**config.mk**
```make
export PLATFORM = asap7
export DESIGN_NAME = ft245_sync_phy_flat
export DESIGN_NICKNAME = d
export VERILOG_FILES = /design/src/rtl/ft245_sync_phy_if.sv /design/src/rtl/ft245_sync_phy.sv /design/src/flat_wrapper.sv
export SDC_FILE = /design/constraint.sdc
export NUM_CORES = 1
export LEC_CHECK = 0
export BUFFER_PORTS_ARGS = -buffer_cell BUFx3_ASAP7_75t_R
export CAP_MARGIN = 5
export CORE_AREA = 2 2 14.2 14.4
export CORNER = WC
export DETAILED_ROUTE_END_ITERATION = 12
export DIE_AREA = 0 0 16.2 16.4
export PLACE_DENSITY = 0.7
export SLEW_MARGIN = 20
export SYNTH_ARGS = -nofsm -noshare
export SYNTH_HDL_FRONTEND = slang
export SYNTH_SLANG_ARGS = --single-unit
```
**constraint.sdc**
```tcl
# times in ps, capacitances in fF
create_clock -name clk -period 820 [get_ports clk]
set_clock_uncertainty 15 [all_clocks]
set_input_delay 41 -clock clk [delete_from_list [all_inputs] [get_ports clk]]
set_output_delay 41 -clock clk [all_outputs]
set_load 1 [all_outputs]
```
**src/rtl/ft245_sync_phy_if.sv**
```systemverilog
// ft245_sync_phy_if
//   Byte-level handshake between the USB controller and the FT245
//   synchronous-FIFO PHY.
//   Signals:
//     read        controller -> PHY  single-cycle request to fetch one byte
//     rd_ready    PHY -> controller  host has data and no read is pending
//     data_valid  PHY -> controller  one-cycle strobe qualifying read_data
//     read_data   PHY -> controller  byte received from the host
//     write       controller -> PHY  push write_data into the TX buffer
//     write_data  controller -> PHY  byte to send
//     wr_ready    PHY -> controller  TX buffer can absorb 3 more bytes
//     tx_overflow PHY -> controller  sticky: a write hit a full buffer
//   Modports: master = controller side, slave = PHY side.
interface ft245_sync_phy_if;
  logic       read;
  logic       rd_ready;
  logic       data_valid;
  logic [7:0] read_data;
  logic       write;
  logic [7:0] write_data;
  logic       wr_ready;
  logic       tx_overflow;

  modport master (
    output read, write, write_data,
    input  rd_ready, data_valid, read_data, wr_ready, tx_overflow
  );

  modport slave (
    input  read, write, write_data,
    output rd_ready, data_valid, read_data, wr_ready, tx_overflow
  );
endinterface

```
**src/rtl/ft245_sync_phy.sv**
```systemverilog
// ft245_sync_phy
//   Physical-layer adapter between the byte-level USB controller and an
//   FT232H in 245 synchronous FIFO mode. Generates RD#, WR#, OE#, steers
//   the bidirectional data bus and buffers outgoing bytes in a small TX
//   FIFO so bytes issued after TXE# rises are not lost. Single clock
//   domain: FT232H CLKOUT (60 MHz).
//   Ports:
//     clk, rst     CLKOUT and asynchronous active-high reset
//     ctl          controller handshake (ft245_sync_phy_if.slave)
//     ft_rxf_n     RXF#, low = RX data available
//     ft_txe_n     TXE#, low = TX space available
//     ft_data_in   data bus input path
//     ft_data_out  data bus output path (TX FIFO head)
//     ft_data_oe   high = FPGA drives the data bus
//     ft_rd_n      RD#
//     ft_wr_n      WR#
//     ft_oe_n      OE#
module ft245_sync_phy #(
  parameter int unsigned TX_DEPTH = 8,
  parameter int unsigned TX_AW    = $clog2(TX_DEPTH)
) (
  input  logic             clk,
  input  logic             rst,
  ft245_sync_phy_if.slave  ctl,
  input  logic             ft_rxf_n,
  input  logic             ft_txe_n,
  input  logic [7:0]       ft_data_in,
  output logic [7:0]       ft_data_out,
  output logic             ft_data_oe,
  output logic             ft_rd_n,
  output logic             ft_wr_n,
  output logic             ft_oe_n
);

  localparam int unsigned     CW      = TX_AW + 1;
  localparam logic [CW-1:0]   DEPTH_C = CW'(TX_DEPTH);

  typedef enum logic [2:0] {
    IDLE,
    TX,
    RD_TURN,
    RD_OE,
    RD_DATA,
    RD_END
  } state_t;

  state_t           state_q, state_d;

  logic [7:0]       mem_q [TX_DEPTH];
  logic [TX_AW-1:0] wptr_q, wptr_d;
  logic [TX_AW-1:0] rptr_q, rptr_d;
  logic [CW-1:0]    cnt_q, cnt_d;

  logic             rd_pending_q, rd_pending_d;
  logic             data_valid_q, data_valid_d;
  logic [7:0]       read_data_q, read_data_d;
  logic             rd_ready_q, rd_ready_d;
  logic             wr_ready_q, wr_ready_d;
  logic             tx_overflow_q, tx_overflow_d;

  logic             full;
  logic             tx_empty;
  logic             push;
  logic             pop;
  logic             rd_go;
  logic             capture;

  // ---------------------------------------------------------------------
  // TX buffer control
  // ---------------------------------------------------------------------
  assign full     = (cnt_q == DEPTH_C);
  assign tx_empty = (cnt_q == '0);
  assign push     = ctl.write & ~full;

  // WR# depends only on registered state and count; a byte leaves the
  // buffer on any edge where WR# and TXE# are both low.
  assign ft_wr_n  = ~((state_q == TX) & ~tx_empty);
  assign pop      = ~ft_wr_n & ~ft_txe_n;

  always_comb begin
    wptr_d = wptr_q;
    rptr_d = rptr_q;
    cnt_d  = cnt_q;
    if (push) wptr_d = wptr_q + TX_AW'(1);
    if (pop)  rptr_d = rptr_q + TX_AW'(1);
    unique case ({push, pop})
      2'b10:   cnt_d = cnt_q + CW'(1);
      2'b01:   cnt_d = cnt_q - CW'(1);
      default: cnt_d = cnt_q;
    endcase
  end

  always_ff @(posedge clk) begin
    if (push) mem_q[wptr_q] <= ctl.write_data;
  end

  // ---------------------------------------------------------------------
  // Read request tracking and status flags
  // ---------------------------------------------------------------------
  assign rd_go   = rd_pending_q & ~ft_rxf_n;
  assign capture = (state_q == RD_DATA) & ~ft_rxf_n;

  always_comb begin
    // A new read is only accepted when none is outstanding; the capture
    // can only happen while one is outstanding, so the two never collide.
    rd_pending_d  = (rd_pending_q & ~capture) | (ctl.read & ~rd_pending_q);
    data_valid_d  = capture;
    read_data_d   = capture ? ft_data_in : read_data_q;
    rd_ready_d    = ~ft_rxf_n & ~rd_pending_q & ~ctl.read;
    wr_ready_d    = ~ft_txe_n & ((DEPTH_C - cnt_d) >= CW'(3));
    tx_overflow_d = tx_overflow_q | (ctl.write & full);
  end

  // ---------------------------------------------------------------------
  // Bus FSM
  // ---------------------------------------------------------------------
  always_comb begin
    state_d = state_q;
    unique case (state_q)
      IDLE: begin
        if (rd_go)          state_d = RD_TURN;
        else if (!tx_empty) state_d = TX;
      end
      TX: begin
        if (rd_go)
          state_d = RD_TURN;
        else if ((tx_empty & ~push) | ((cnt_q == CW'(1)) & pop & ~push))
          state_d = IDLE;
      end
      RD_TURN: state_d = RD_OE;
      RD_OE:   state_d = RD_DATA;
      RD_DATA: state_d = RD_END;
      RD_END:  state_d = IDLE;
      default: state_d = IDLE;
    endcase
  end

  always_ff @(posedge clk or posedge rst) begin
    if (rst) begin
      state_q       <= IDLE;
      wptr_q        <= '0;
      rptr_q        <= '0;
      cnt_q         <= '0;
      rd_pending_q  <= 1'b0;
      data_valid_q  <= 1'b0;
      read_data_q   <= '0;
      rd_ready_q    <= 1'b0;
      wr_ready_q    <= 1'b0;
      tx_overflow_q <= 1'b0;
    end else begin
      state_q       <= state_d;
      wptr_q        <= wptr_d;
      rptr_q        <= rptr_d;
      cnt_q         <= cnt_d;
      rd_pending_q  <= rd_pending_d;
      data_valid_q  <= data_valid_d;
      read_data_q   <= read_data_d;
      rd_ready_q    <= rd_ready_d;
      wr_ready_q    <= wr_ready_d;
      tx_overflow_q <= tx_overflow_d;
    end
  end

  // ---------------------------------------------------------------------
  // Outputs: pure decodes of the state register, so the FPGA drive enable
  // (TX only) and OE# low (RD_OE/RD_DATA only) can never overlap.
  // ---------------------------------------------------------------------
  assign ft_data_oe  = (state_q == TX);
  assign ft_oe_n     = ~((state_q == RD_OE) | (state_q == RD_DATA));
  assign ft_rd_n     = ~(state_q == RD_DATA);
  assign ft_data_out = mem_q[rptr_q];

  assign ctl.rd_ready    = rd_ready_q;
  assign ctl.data_valid  = data_valid_q;
  assign ctl.read_data   = read_data_q;
  assign ctl.wr_ready    = wr_ready_q;
  assign ctl.tx_overflow = tx_overflow_q;

endmodule

```
**src/flat_wrapper.sv**
```systemverilog
// flat-port wrapper written by rule: the top's interface ports become plain ports
module ft245_sync_phy_flat 
#(
  parameter int unsigned TX_DEPTH = 8,
  parameter int unsigned TX_AW    = $clog2(TX_DEPTH)
)
  (clk, rst, ft_rxf_n, ft_txe_n, ft_data_in, ft_data_out, ft_data_oe, ft_rd_n, ft_wr_n, ft_oe_n, ctl_read, ctl_write, ctl_write_data, ctl_rd_ready, ctl_data_valid, ctl_read_data, ctl_wr_ready, ctl_tx_overflow);
  ft245_sync_phy_if ctl_i ();
  input  logic clk;
  input  logic rst;
  input  logic ft_rxf_n;
  input  logic ft_txe_n;
  input  logic [7:0] ft_data_in;
  output logic [7:0] ft_data_out;
  output logic ft_data_oe;
  output logic ft_rd_n;
  output logic ft_wr_n;
  output logic ft_oe_n;
  input wire logic [$bits(ctl_i.read)-1:0] ctl_read;
  input wire logic [$bits(ctl_i.write)-1:0] ctl_write;
  input wire logic [$bits(ctl_i.write_data)-1:0] ctl_write_data;
  output wire logic [$bits(ctl_i.rd_ready)-1:0] ctl_rd_ready;
  output wire logic [$bits(ctl_i.data_valid)-1:0] ctl_data_valid;
  output wire logic [$bits(ctl_i.read_data)-1:0] ctl_read_data;
  output wire logic [$bits(ctl_i.wr_ready)-1:0] ctl_wr_ready;
  output wire logic [$bits(ctl_i.tx_overflow)-1:0] ctl_tx_overflow;
  assign ctl_i.read = ctl_read;
  assign ctl_i.write = ctl_write;
  assign ctl_i.write_data = ctl_write_data;
  assign ctl_rd_ready = ctl_i.rd_ready;
  assign ctl_data_valid = ctl_i.data_valid;
  assign ctl_read_data = ctl_i.read_data;
  assign ctl_wr_ready = ctl_i.wr_ready;
  assign ctl_tx_overflow = ctl_i.tx_overflow;
  ft245_sync_phy #(.TX_DEPTH(TX_DEPTH), .TX_AW(TX_AW)) u_core (.clk(clk), .rst(rst), .ctl(ctl_i), .ft_rxf_n(ft_rxf_n), .ft_txe_n(ft_txe_n), .ft_data_in(ft_data_in), .ft_data_out(ft_data_out), .ft_data_oe(ft_data_oe), .ft_rd_n(ft_rd_n), .ft_wr_n(ft_wr_n), .ft_oe_n(ft_oe_n));
endmodule
```
==> results by group, run 1 <==
GRT
  – First-pass GRT wire length: 2020 um
  – Number of global-route vias before repair: 4094
  – Largest net degree at the start of global routing: 35
  – All-Layer GR Usage: 5.81%
  – GR Overflow Total: 0

Clock tree
  – H-tree levels: 3
  – CTS tree: built
  – Clock-pin slew on the worst setup and hold paths: 41 ps
  – Root buf cell: BUFx4
  – Max Root-Sink Buffers: 2
  – CTS buffer count: 9
  – Worst-Skew Late Latency: 95 ps
  – Clock Sinks: 90

STA
  – RSZ-0062 raised after global routing: false
  – Max frequency: 1540 MHz
  – Final Hold Fails: 0
  – Least-Margin Pin Slew: 241 ps
  – TNS Setup: 0 ps
  – Setup ws final: approximately 170 ps
  – Max Slew Vio Count: 0
  – Minimum clock period: 649 ps
  – Fin crit share: ~79%
  – Slew headroom: 24.8%
  – # setup viols final: 0

Routing
  – Wire length per cell: 1.86 um
  – M3 WL: around 590 um
  – M4 WL: roughly 110 um
  – Total length of routed wires: approximately 1300 um
  – Post-route DRC: 0
  – Total vias in the final route: roughly 4500
  – DRT iter0 DRCs: 157
  – M2 WL: 517 um
  – Antenna viol nets, final: 0
  – DR vias/cell: 6.67
  – 1st-pass router iterations: 2

Pwr
  – Pwr Total: roughly 0.00057 W
  – Lkg Pwr: between 700 and 800 nW
  – Power Dens Cells: 7720 mW/mm^2
  – Maximum vdd drop: 1.95 mV

Placement
  – IO Port Bufs: 45
  – Area after DPL: 69.1 um^2
  – HPWL after detailed placement: roughly 850 um
  – Pre-CTS setup slack: 287 ps
  – RD Place Congestion: 0.538

Floorplan
  – Boundary Pins: 46
  – Initial Util: 44.6%
  – Die Height: 16.4 um
  – Die W: 16.2 um
  – Core area: 147 um^2
  – # rows: 45
  – Die footprint: 266 um^2

Cells and area
  – Area growth, synth to finish: 13.6%
  – Fin area: between 70 and 80 um^2
  – Commonest non-fill, non-tap cells in the layout: NAND2x1 (69), DFFHQNx1 (64), OA21x2 (54), INVx1 (53), BUFx3 (48)
  – Fillcell total: approximately 760
  – NumNets Final: 600
  – Most common cell after layout, fill and taps aside: NAND2x1
  – Share of layout cells above drive strength 1: between 30% and 40%
  – Antenna Cells: 0

Min path
  – HP Start: ft_txe_n
  – Worst Hold Path EP: u_core.ctl.wr_ready
  – Hold Crit Class: primary input to flip-flop
  – Hold path depth: 4

Synthesis
  – Post-synthesis simple-gate area fraction: between 20% and 30%
  – Post-synthesis instance total: 484
  – Xor-xnor portion of the synthesized cell area: approximately 1.5%
  – Compound-Gate Fraction of Synth Area: between 20% and 30%
  – Synthesized area per cell: between 0.1 and 0.15 um^2
  – Adder-cell area share of the yosys netlist: 0%
  – Post-synth ARST share: 28.9%
  – Unique masters post-synth: 34
  – Mapped cell area: 65.5 um^2
  – Seq cells post-synth: 90
  – Main combinational cell family by area after synthesis: compound AO/OA/AOI/OAI gates
  – Register area share after synthesis: 43.5%
  – Most used flip-flop cell after synthesis: DFFHQNx1
  – Yosys synthesis warning count: 1

Setup path
  – Worst setup path class: flip-flop to output pin
  – CP max FO: 30
  – CP Data Required Time: about 760 ps
  – RR Startpoint: u_core.cnt_q[0]
  – CP Capture Type: output pin
  – Critical path arrival: 593 ps
  – Critical path launch point type: flip-flop
  – R2R Path End: u_core.mem_q[0][6]
  – R2R cell count: 5
  – R2R setup slack: approximately 280 ps

Run
  – Number of max-cap violations: 0

Status
  – Status: completed
how the worst max path moves through the flow:
stage,end,slack [ps],cells after the start,from
after detailed placement,ft_data_out[1],287,6,u_core.rptr_q[0]
after global placement,ft_data_out[1],294,6,u_core.rptr_q[0]
after CTS,ft_data_out[2],172,6,u_core.rptr_q[0]
after floorplan,u_core.mem_q[5][6],389,7,u_core.cnt_q[1]
after global routing,ft_data_out[1],146,6,u_core.rptr_q[0]
final,ft_data_out[5],171,6,u_core.rptr_q[0]
flip-flops by register name, summed over array words and instances, names as in the netlist:
register	count
u_core.rptr_q	3
u_core.ctl.read_data	8
u_core.state_q	3
u_core.cnt_q	4
u_core.ctl.wr_ready	1
u_core.ctl.tx_overflow	1
u_core.mem_q	64
u_core.wptr_q	3
u_core.rd_pending_q	1
u_core.ctl.data_valid	1
u_core.ctl.rd_ready	1
synthesized netlist by cell type (9+ instances only):
master / number / share of area (%)
AO21x1: 36 / 4.8
BUFx2: 13 / 1.4
BUFx6f: 9 / 2.0
DFFASRHQNx1: 26 / 15
DFFHQNx1: 64 / 28
INVx1: 53 / 3.5
NAND2x1: 69 / 9.2
NOR2x1: 27 / 3.6
OA211x2: 26 / 4.6
OA21x2: 54 / 8.4
OAI21x1: 19 / 3.4
OR2x2: 11 / 1.5
OR3x1: 26 / 3.5
routing by layer:
layer	global-route usage, %	part of all wire, %
M2	13.1	41
M3	11.2	47
M4	2.17	8.9
M5	1.83	2.5
M6	0	0
M7	0	0
cell type report:
cell class / count / area (um^2) / area share [%]
clock buffer: 14 / 1.87 / 2.51
clock inverter: 2 / 0.175 / 0.235
tie: 26 / 1.14 / 1.53
multi-input combinational: 306 / 30.3 / 40.7
sequential: 90 / 28.5 / 38.3
inverter: 55 / 2.43 / 3.27
tap: 90 / 2.62 / 3.53
timing repair buffer: 90 / 7.39 / 9.93
worst max-delay path, cell delays in order (launching register included):
cell and delay (ps):
DFFASRHQNx1 163, BUFx2 135, NAND2x1 27, OA211x2 58, OR3x1 51, OA21x2 30
BUFx3 28
cells by family after synthesis:
kind of cell,count (synthesis)
xor gates and xnor gates,6
other,1
and+or+nand+nor,159
AOI/OAI and AO/OA,141
buffers and inverters,87
DFF,90
through the flow:
step	hold WS [ps]	instances	utilization, %
floorplan	36.6	509	-
global placement	61.7	615	47.0
detailed placement	62.1	615	47.0
CTS	0.456	667	50.2
global route	1.61	673	50.6
finish	5.83	673	50.6
power by group:
group / internal (W) / total [W] / switching, W
clock: 0.0000344 / 0.0000688 / 0.0000344
combinational: 0.000156 / 0.000270 / 0.000113
sequential: 0.000189 / 0.000236 / 0.0000463
repair_timing:
item                      in CTS  in global routing
hold buffers                  36                  0
hold endpoints to repair     104                  0
setup buffers                  0                  0
resized for setup              0                  0
Power figures use the tool's default switching activity.
==> inputs of run 2 (changes only) <==
--- a/config.mk
+++ b/config.mk
@@ -11,7 +11,7 @@
 export CORNER = WC
 export DETAILED_ROUTE_END_ITERATION = 12
 export DIE_AREA = 0 0 16.2 16.4
-export PLACE_DENSITY = 0.7
+export PLACE_DENSITY = 0.73
 export SLEW_MARGIN = 20
 export SYNTH_ARGS = -nofsm -noshare
 export SYNTH_HDL_FRONTEND = slang
==> constraint.sdc (replaced) <==
# times in ps, capacitances in fF
create_clock -name clk -period 590 [get_ports clk]
set_clock_uncertainty 15 [all_clocks]
set_input_delay 29.5 -clock clk [delete_from_list [all_inputs] [get_ports clk]]
set_output_delay 29.5 -clock clk [all_outputs]
set_load 1 [all_outputs]
==> results by group, run 2 (synthesized netlist as in run 1, its figures left out) <==
Status
  – Status: completed

GRT
  – GR peak layer: M2
  – Largest net degree at the start of global routing: 43
  – All-Layer GR Usage: 5.63%
  – Number of global-route vias before repair: 4031
  – First-pass GRT wire length: between 1500 and 2000 um
  – GR Overflow Total: 0
  – M2 Use GR: between 10% and 20%
  – Grt M4 use: between 2 and 3%
  – M3 GRT Util: roughly a tenth

Cells and area
  – NumNets Final: roughly 600
  – Non-filler cells, final: between 600 and 700
  – Multi-input logic area: 30.3 um^2
  – Most common cell after layout, fill and taps aside: NAND2x1
  – Largest Register: u_core.mem_q
  – Largest register FFs: 64
  – Final core utilization: 50.3%
  – Antenna Cells: 0
  – Share of layout cells above drive strength 1: 37.7%
  – Commonest non-fill, non-tap cells in the layout: NAND2x1 (69), DFFHQNx1 (64), OA21x2 (54), INVx1 (53), BUFx2 (49)
  – Area growth, synth to finish: 12.9%
  – Fillcell total: 736
  – FF+latch area: between 20 and 30 um^2

Floorplan
  – Initial Util: 44.6%
  – Die footprint: 266 um^2
  – Core area: 147 um^2
  – # rows: 45
  – Die W: 16.2 um
  – Boundary Pins: between 40 and 50
  – Die Height: 16.4 um

Routing
  – DRT iter0 DRCs: approximately 120
  – Antenna viol nets, final: 0
  – M2 WL: 500 um
  – Total vias in the final route: 4417
  – Post-route DRC: 0
  – Total length of routed wires: 1210 um
  – Wire length per cell: approximately 1.8 um
  – M4 WL: 129 um
  – DR vias/cell: 6.53
  – M3 WL: 565 um
  – 1st-pass router iterations: 3

STA
  – Final Hold Fails: 0
  – Setup ws final: 43.2 ps
  – Fin crit share: 92.7%
  – Least-Margin Pin Slew: ~230 ps
  – Minimum clock period: 547 ps
  – Hold Slack: 3.92 ps
  – Max frequency: 1830 MHz
  – RSZ-0062 raised after global routing: false
  – Max Slew Vio Count: 0
  – Slew headroom: 28.7%
  – # setup viols final: 0
  – TNS Setup: 0 ps

Placement
  – IO Port Bufs: 45
  – Pre-CTS setup slack: between 100 and 150 ps
  – Cells after DPL: between 600 and 700
  – HPWL after detailed placement: 833 um
  – RD Place Congestion: 0.527

Clock tree
  – Clock Sinks: 90
  – CTS tree: built
  – Root buf cell: BUFx4
  – H-tree levels: 3
  – Post-CTS Setup Bufs: 0
  – CTS buffer count: 9
  – Worst-Skew Late Latency: about 94 ps
  – Clock-pin slew on the worst setup and hold paths: 38 ps
  – Max Root-Sink Buffers: 2

Pwr
  – Maximum vdd drop: 2.34 mV
  – Power Dens Cells: 10500 mW/mm^2
  – Lkg Pwr: about 750 nW

Setup path
  – CP Capture Type: output pin
  – Slowest stage delay, CP: 110 ps
  – Buffers and inverters on the worst path: 2
  – Critical path launch point type: flip-flop
  – Crit-path leading delay family: buffers and inverters
  – CP Data Required Time: 546 ps
  – Worst setup path class: flip-flop to output pin
  – Critical path arrival: 502 ps
  – Cells along the critical path: BUFx2 -> OR2x2 -> OAI21x1 -> AO21x1 -> OA21x2 -> BUFx3
  – CP max FO: 34
  – Crit path max-delay cell type: BUFx2

Min path
  – Hold Crit Class: primary input to asynchronous set/reset pin

Run
  – Number of max-cap violations: 0
==> run 2: repair_timing <==
action                                 4_1_cts  5_1_grt
hold buffers                                37        5
resized for setup                            0        0
endpoints found under the hold margin      105        5
==> run 2: worst min-delay path: stages <==
cell and delay [ps]:
BUFx2 23, BUFx3 24, INVx1 10, BUFx2 82
==> run 2: power by group <==
| part | switching [W] | total [W] | internal (W) | leakage (nW) |
|---|---|---|---|---|
| clock | 0.0000472 | 0.0000753 | 0.0000281 | 23.3 |
| sequential | 0.0000587 | 0.000322 | 0.000263 | 267 |
| combinational | 0.000162 | 0.000379 | 0.000216 | 456 |
==> run 2: metrics by stage <==
step	cell area, um^2	power (W)
4_1_cts	73.6	0.000779
2_1_floorplan	66.6	0.000649
6_report	74.0	0.000776
3_3_place_gp	69.4	0.000698
5_1_grt	74.0	0.000808
3_5_place_dp	69.4	0.000703
==> run 2: worst paths after layout <==
path,cells past startpoint,end,startpoint,slack (ps)
min in group clk,4,u_core.ctl.tx_overflow,ctl_write,10
worst max-delay path,6,ft_data_out[6],u_core.rptr_q[1],43
max in group asynchronous,4,u_core.wptr_q[0],rst,511
worst max register to register,5,u_core.mem_q[4][6],u_core.cnt_q[2],95
worst min register to register,1,u_core.mem_q[3][6],u_core.mem_q[3][6],61
worst min-delay path,4,u_core.state_q[2],rst,4
==> run 2: layout make-up <==
type	instances	share of cell area, %
clock buffers	11	1.50
clock inverters	4	0.473
inverters	55	3.29
multi-input cells	306	40.9
flip-flops and latches	90	38.6
well taps	90	3.55
tie cells	26	1.54
repair buffers	94	10.2
==> run 2: per-layer routing <==
metal / vias to the layer above / part of all wire (%)
M1: 1773 / -
M3: 212 / 47
M6: 0 / 0
M5: 0 / 1.5
M7: - / 0
M2: 2407 / 41
M4: 25 / 11
==> inputs of run 3 (changes only) <==
--- a/config.mk
+++ b/config.mk
@@ -5,13 +5,14 @@
 export SDC_FILE = /design/constraint.sdc
 export NUM_CORES = 1
 export LEC_CHECK = 0
+export ABC_AREA = 1
 export BUFFER_PORTS_ARGS = -buffer_cell BUFx3_ASAP7_75t_R
 export CAP_MARGIN = 5
 export CORE_AREA = 2 2 14.2 14.4
 export CORNER = WC
 export DETAILED_ROUTE_END_ITERATION = 12
 export DIE_AREA = 0 0 16.2 16.4
-export PLACE_DENSITY = 0.73
+export PLACE_DENSITY = 0.72
 export SLEW_MARGIN = 20
 export SYNTH_ARGS = -nofsm -noshare
 export SYNTH_HDL_FRONTEND = slang
==> results by group, run 3 <==
Clock tree
  – CTS buffer count: 9
  – Clock Sinks: 90
  – Root buf cell: BUFx4
  – Post-CTS Setup Bufs: 0
  – Clock-pin slew on the worst setup and hold paths: 46 ps
  – CTS tree: built
  – CTS resizes: 0
  – Max Root-Sink Buffers: 2
  – Worst-Skew Late Latency: 98 ps
  – H-tree levels: 3
  – Hold_buf cts: 56

Pwr
  – Clock share of power: a little under an eighth
  – Maximum vdd drop: 2.80 mV
  – Lkg Pwr: approximately 790 nW
  – Switching Fraction: between 30 and 40%
  – Seq pwr share: around 37%
  – Internal Power: 0.000550 W
  – Power Dens Cells: 11100 mW/mm^2
  – Comb pwr share: 50.8%
  – Switching power: 0.000301 W

Cells and area
  – Antenna Cells: 0
  – Commonest non-fill, non-tap cells in the layout: AO21x1 (98), DFFHQNx1 (64), BUFx2 (61), NOR2x1 (58), BUFx3 (50)
  – Fillcell total: around 700
  – Largest Register: u_core.mem_q
  – Final core utilization: ~52%
  – Largest register FFs: 64
  – NumNets Final: 614
  – Most common cell after layout, fill and taps aside: AO21x1
  – Share of layout cells above drive strength 1: 36.5%
  – Area growth, synth to finish: 17.8%

Synthesis
  – Most frequent cell after synthesis: AO21x1
  – Unique masters post-synth: 31
  – Post-synth top area share: around 29%
  – Seq cells post-synth: 90
  – Post-synth ARST share: 28.9%
  – Synthesized area per cell: 0.138 um^2
  – Most used flip-flop cell after synthesis: DFFHQNx1
  – Mapped cell area: between 60 and 70 um^2
  – Cell type contributing the most total cell area after synthesis: DFFHQNx1
  – Top post-synthesis cells by count: AO21x1 (98), DFFHQNx1 (64), NOR2x1 (58)
  – Register area share after synthesis: 43.8%
  – Yosys synthesis warning count: 1
  – Post-synthesis instance total: approximately 470
  – Area contributors post-synth: DFFHQNx1 (29%), DFFASRHQNx1 (15%), AO21x1 (13%)

Floorplan
  – # rows: 45
  – Initial Util: between 40% and 50%
  – Die footprint: 266 um^2
  – Core area: around 150 um^2
  – Boundary Pins: between 40 and 50
  – Die Height: 16.4 um
  – Die W: about 16 um

Routing
  – Total vias in the final route: 4342
  – Post-route DRC: 0
  – Antenna viol nets, final: 0
  – Total length of routed wires: 1240 um
  – Wire length per cell: around 1.8 um
  – DRT iter0 DRCs: 98
  – 1st-pass router iterations: 6
  – DR vias/cell: 6.32

Setup path
  – Critical path launch point type: flip-flop
  – CP max FO: 6
  – Crit-path leading delay family: simple AND/OR/NAND/NOR gates
  – Critical path arrival: 599 ps
  – Slowest stage delay, CP: 125 ps
  – RR Startpoint: u_core.cnt_q[1]
  – Worst setup path class: flip-flop to flip-flop
  – CP Capture Type: flip-flop
  – CP Data Required Time: between 600 and 700 ps
  – R2R setup slack: around 53 ps
  – R2R cell count: 11
  – Cells along the critical path: NAND2x2 -> NOR2x2 -> AOI21x1 -> INVx5 -> NAND2x2 -> NAND3x1 -> INVx1 -> NOR2x1 -> NAND2x1 -> NOR2x1 -> NOR2x2
  – Crit path max-delay cell type: DFFASRHQNx1
  – Buffers and inverters on the worst path: 2
  – R2R Path End: u_core.ctl.wr_ready

Status
  – Status: completed

Min path
  – Hold Crit Class: primary input to flip-flop
  – Worst Hold Path EP: u_core.ctl.wr_ready
  – HP Start: ft_txe_n
  – Hold path depth: 6

Placement
  – HPWL after detailed placement: 820 um
  – RD Place Congestion: 0.547
  – IO Port Bufs: 45

STA
  – Slew headroom: a little under a third
  – Least-Margin Pin Slew: 218 ps
  – RSZ-0062 raised after global routing: false
  – Max frequency: 1860 MHz
  – Final Hold Fails: 0
  – Minimum clock period: 537 ps
  – # setup viols final: 0
  – Max Slew Vio Count: 0
  – Fin crit share: 91.0%
  – TNS Setup: 0 ps

GRT
  – Number of global-route vias before repair: 4200
  – Largest net degree at the start of global routing: 35
  – All-Layer GR Usage: ~5.8%
  – First-pass GRT wire length: approximately 2000 um
  – GR Overflow Total: 0

Run
  – Number of max-cap violations: 0
[run 3: worst min-delay path: cells and delay by family]
kind | cells | cell delay (ps)
AOI/OAI and AO/OA | 1 | 16
and+or+nand+nor | 1 | 13
buffers and inverters | 4 | 89
[run 3: kinds of logic (layout without fill, tap and decap cells)]
group	Yosys count	count (layout)	share of synthesized area [%]
other	1	26	0.0671
AO/OA/AOI/OAI	159	159	23.7
XOR/XNOR	11	11	2.71
flip-flops	90	90	43.8
buffers and inverters	64	165	8.26
AND/OR/NAND/NOR	146	146	21.5
[run 3: worst max-delay path by stage]
stage | start | to | slack (ps) | cells past startpoint
floorplan | u_core.cnt_q[0] | u_core.mem_q[2][6] | 75 | 10
global placement | u_core.cnt_q[1] | u_core.ctl.wr_ready | 66 | 11
detailed placement | u_core.cnt_q[1] | u_core.ctl.wr_ready | 54 | 11
CTS | u_core.cnt_q[2] | u_core.ctl.wr_ready | 52 | 11
global route | u_core.cnt_q[1] | u_core.ctl.wr_ready | 28 | 11
finish | u_core.cnt_q[1] | u_core.ctl.wr_ready | 53 | 11
[run 3: power by group through the flow]
stage	sequential [W]	combinational, W	clock [W]
after global routing	0.000324	0.000456	0.000106
final	0.000319	0.000433	0.000100
after floorplan	0.000318	0.000361	0
after detailed placement	0.000325	0.000421	0
after CTS	0.000319	0.000436	0.000102
after global placement	0.000324	0.000417	0
[run 3: final cells by class]
type	count	area (um^2)	area share, %
Multi-Input combinational cell	316	31.2	40.7
Sequential cell	90	28.5	37.2
Timing Repair Buffer	112	8.97	11.7
Tap cell	90	2.62	3.42
Inverter	37	1.74	2.26
Clock buffer	11	1.56	2.03
Tie cell	26	1.14	1.48
Clock inverter	5	0.977	1.27
[run 3: metal layers]
layer	up-vias	routed length, um	track usage (%)
M1	1762	-	-
M2	2324	464	12.2
M3	207	631	12.5
M4	49	94	1.27
M5	0	44	2.08
M6	0	0	0
M7	-	0	0
[run 3: stage by stage]
step	power (W)	worst slack, ps	cell area, um^2	hold WS, ps	std cells
final	0.000852	53.3	76.7	4.38	687
after global placement	0.000741	65.7	70.1	46.6	615
after CTS	0.000857	52.0	76.7	0.767	687
after floorplan	0.000680	75.3	66.3	23.2	496
after global routing	0.000886	27.6	76.7	4.69	687
after detailed placement	0.000746	53.7	70.1	47.7	615
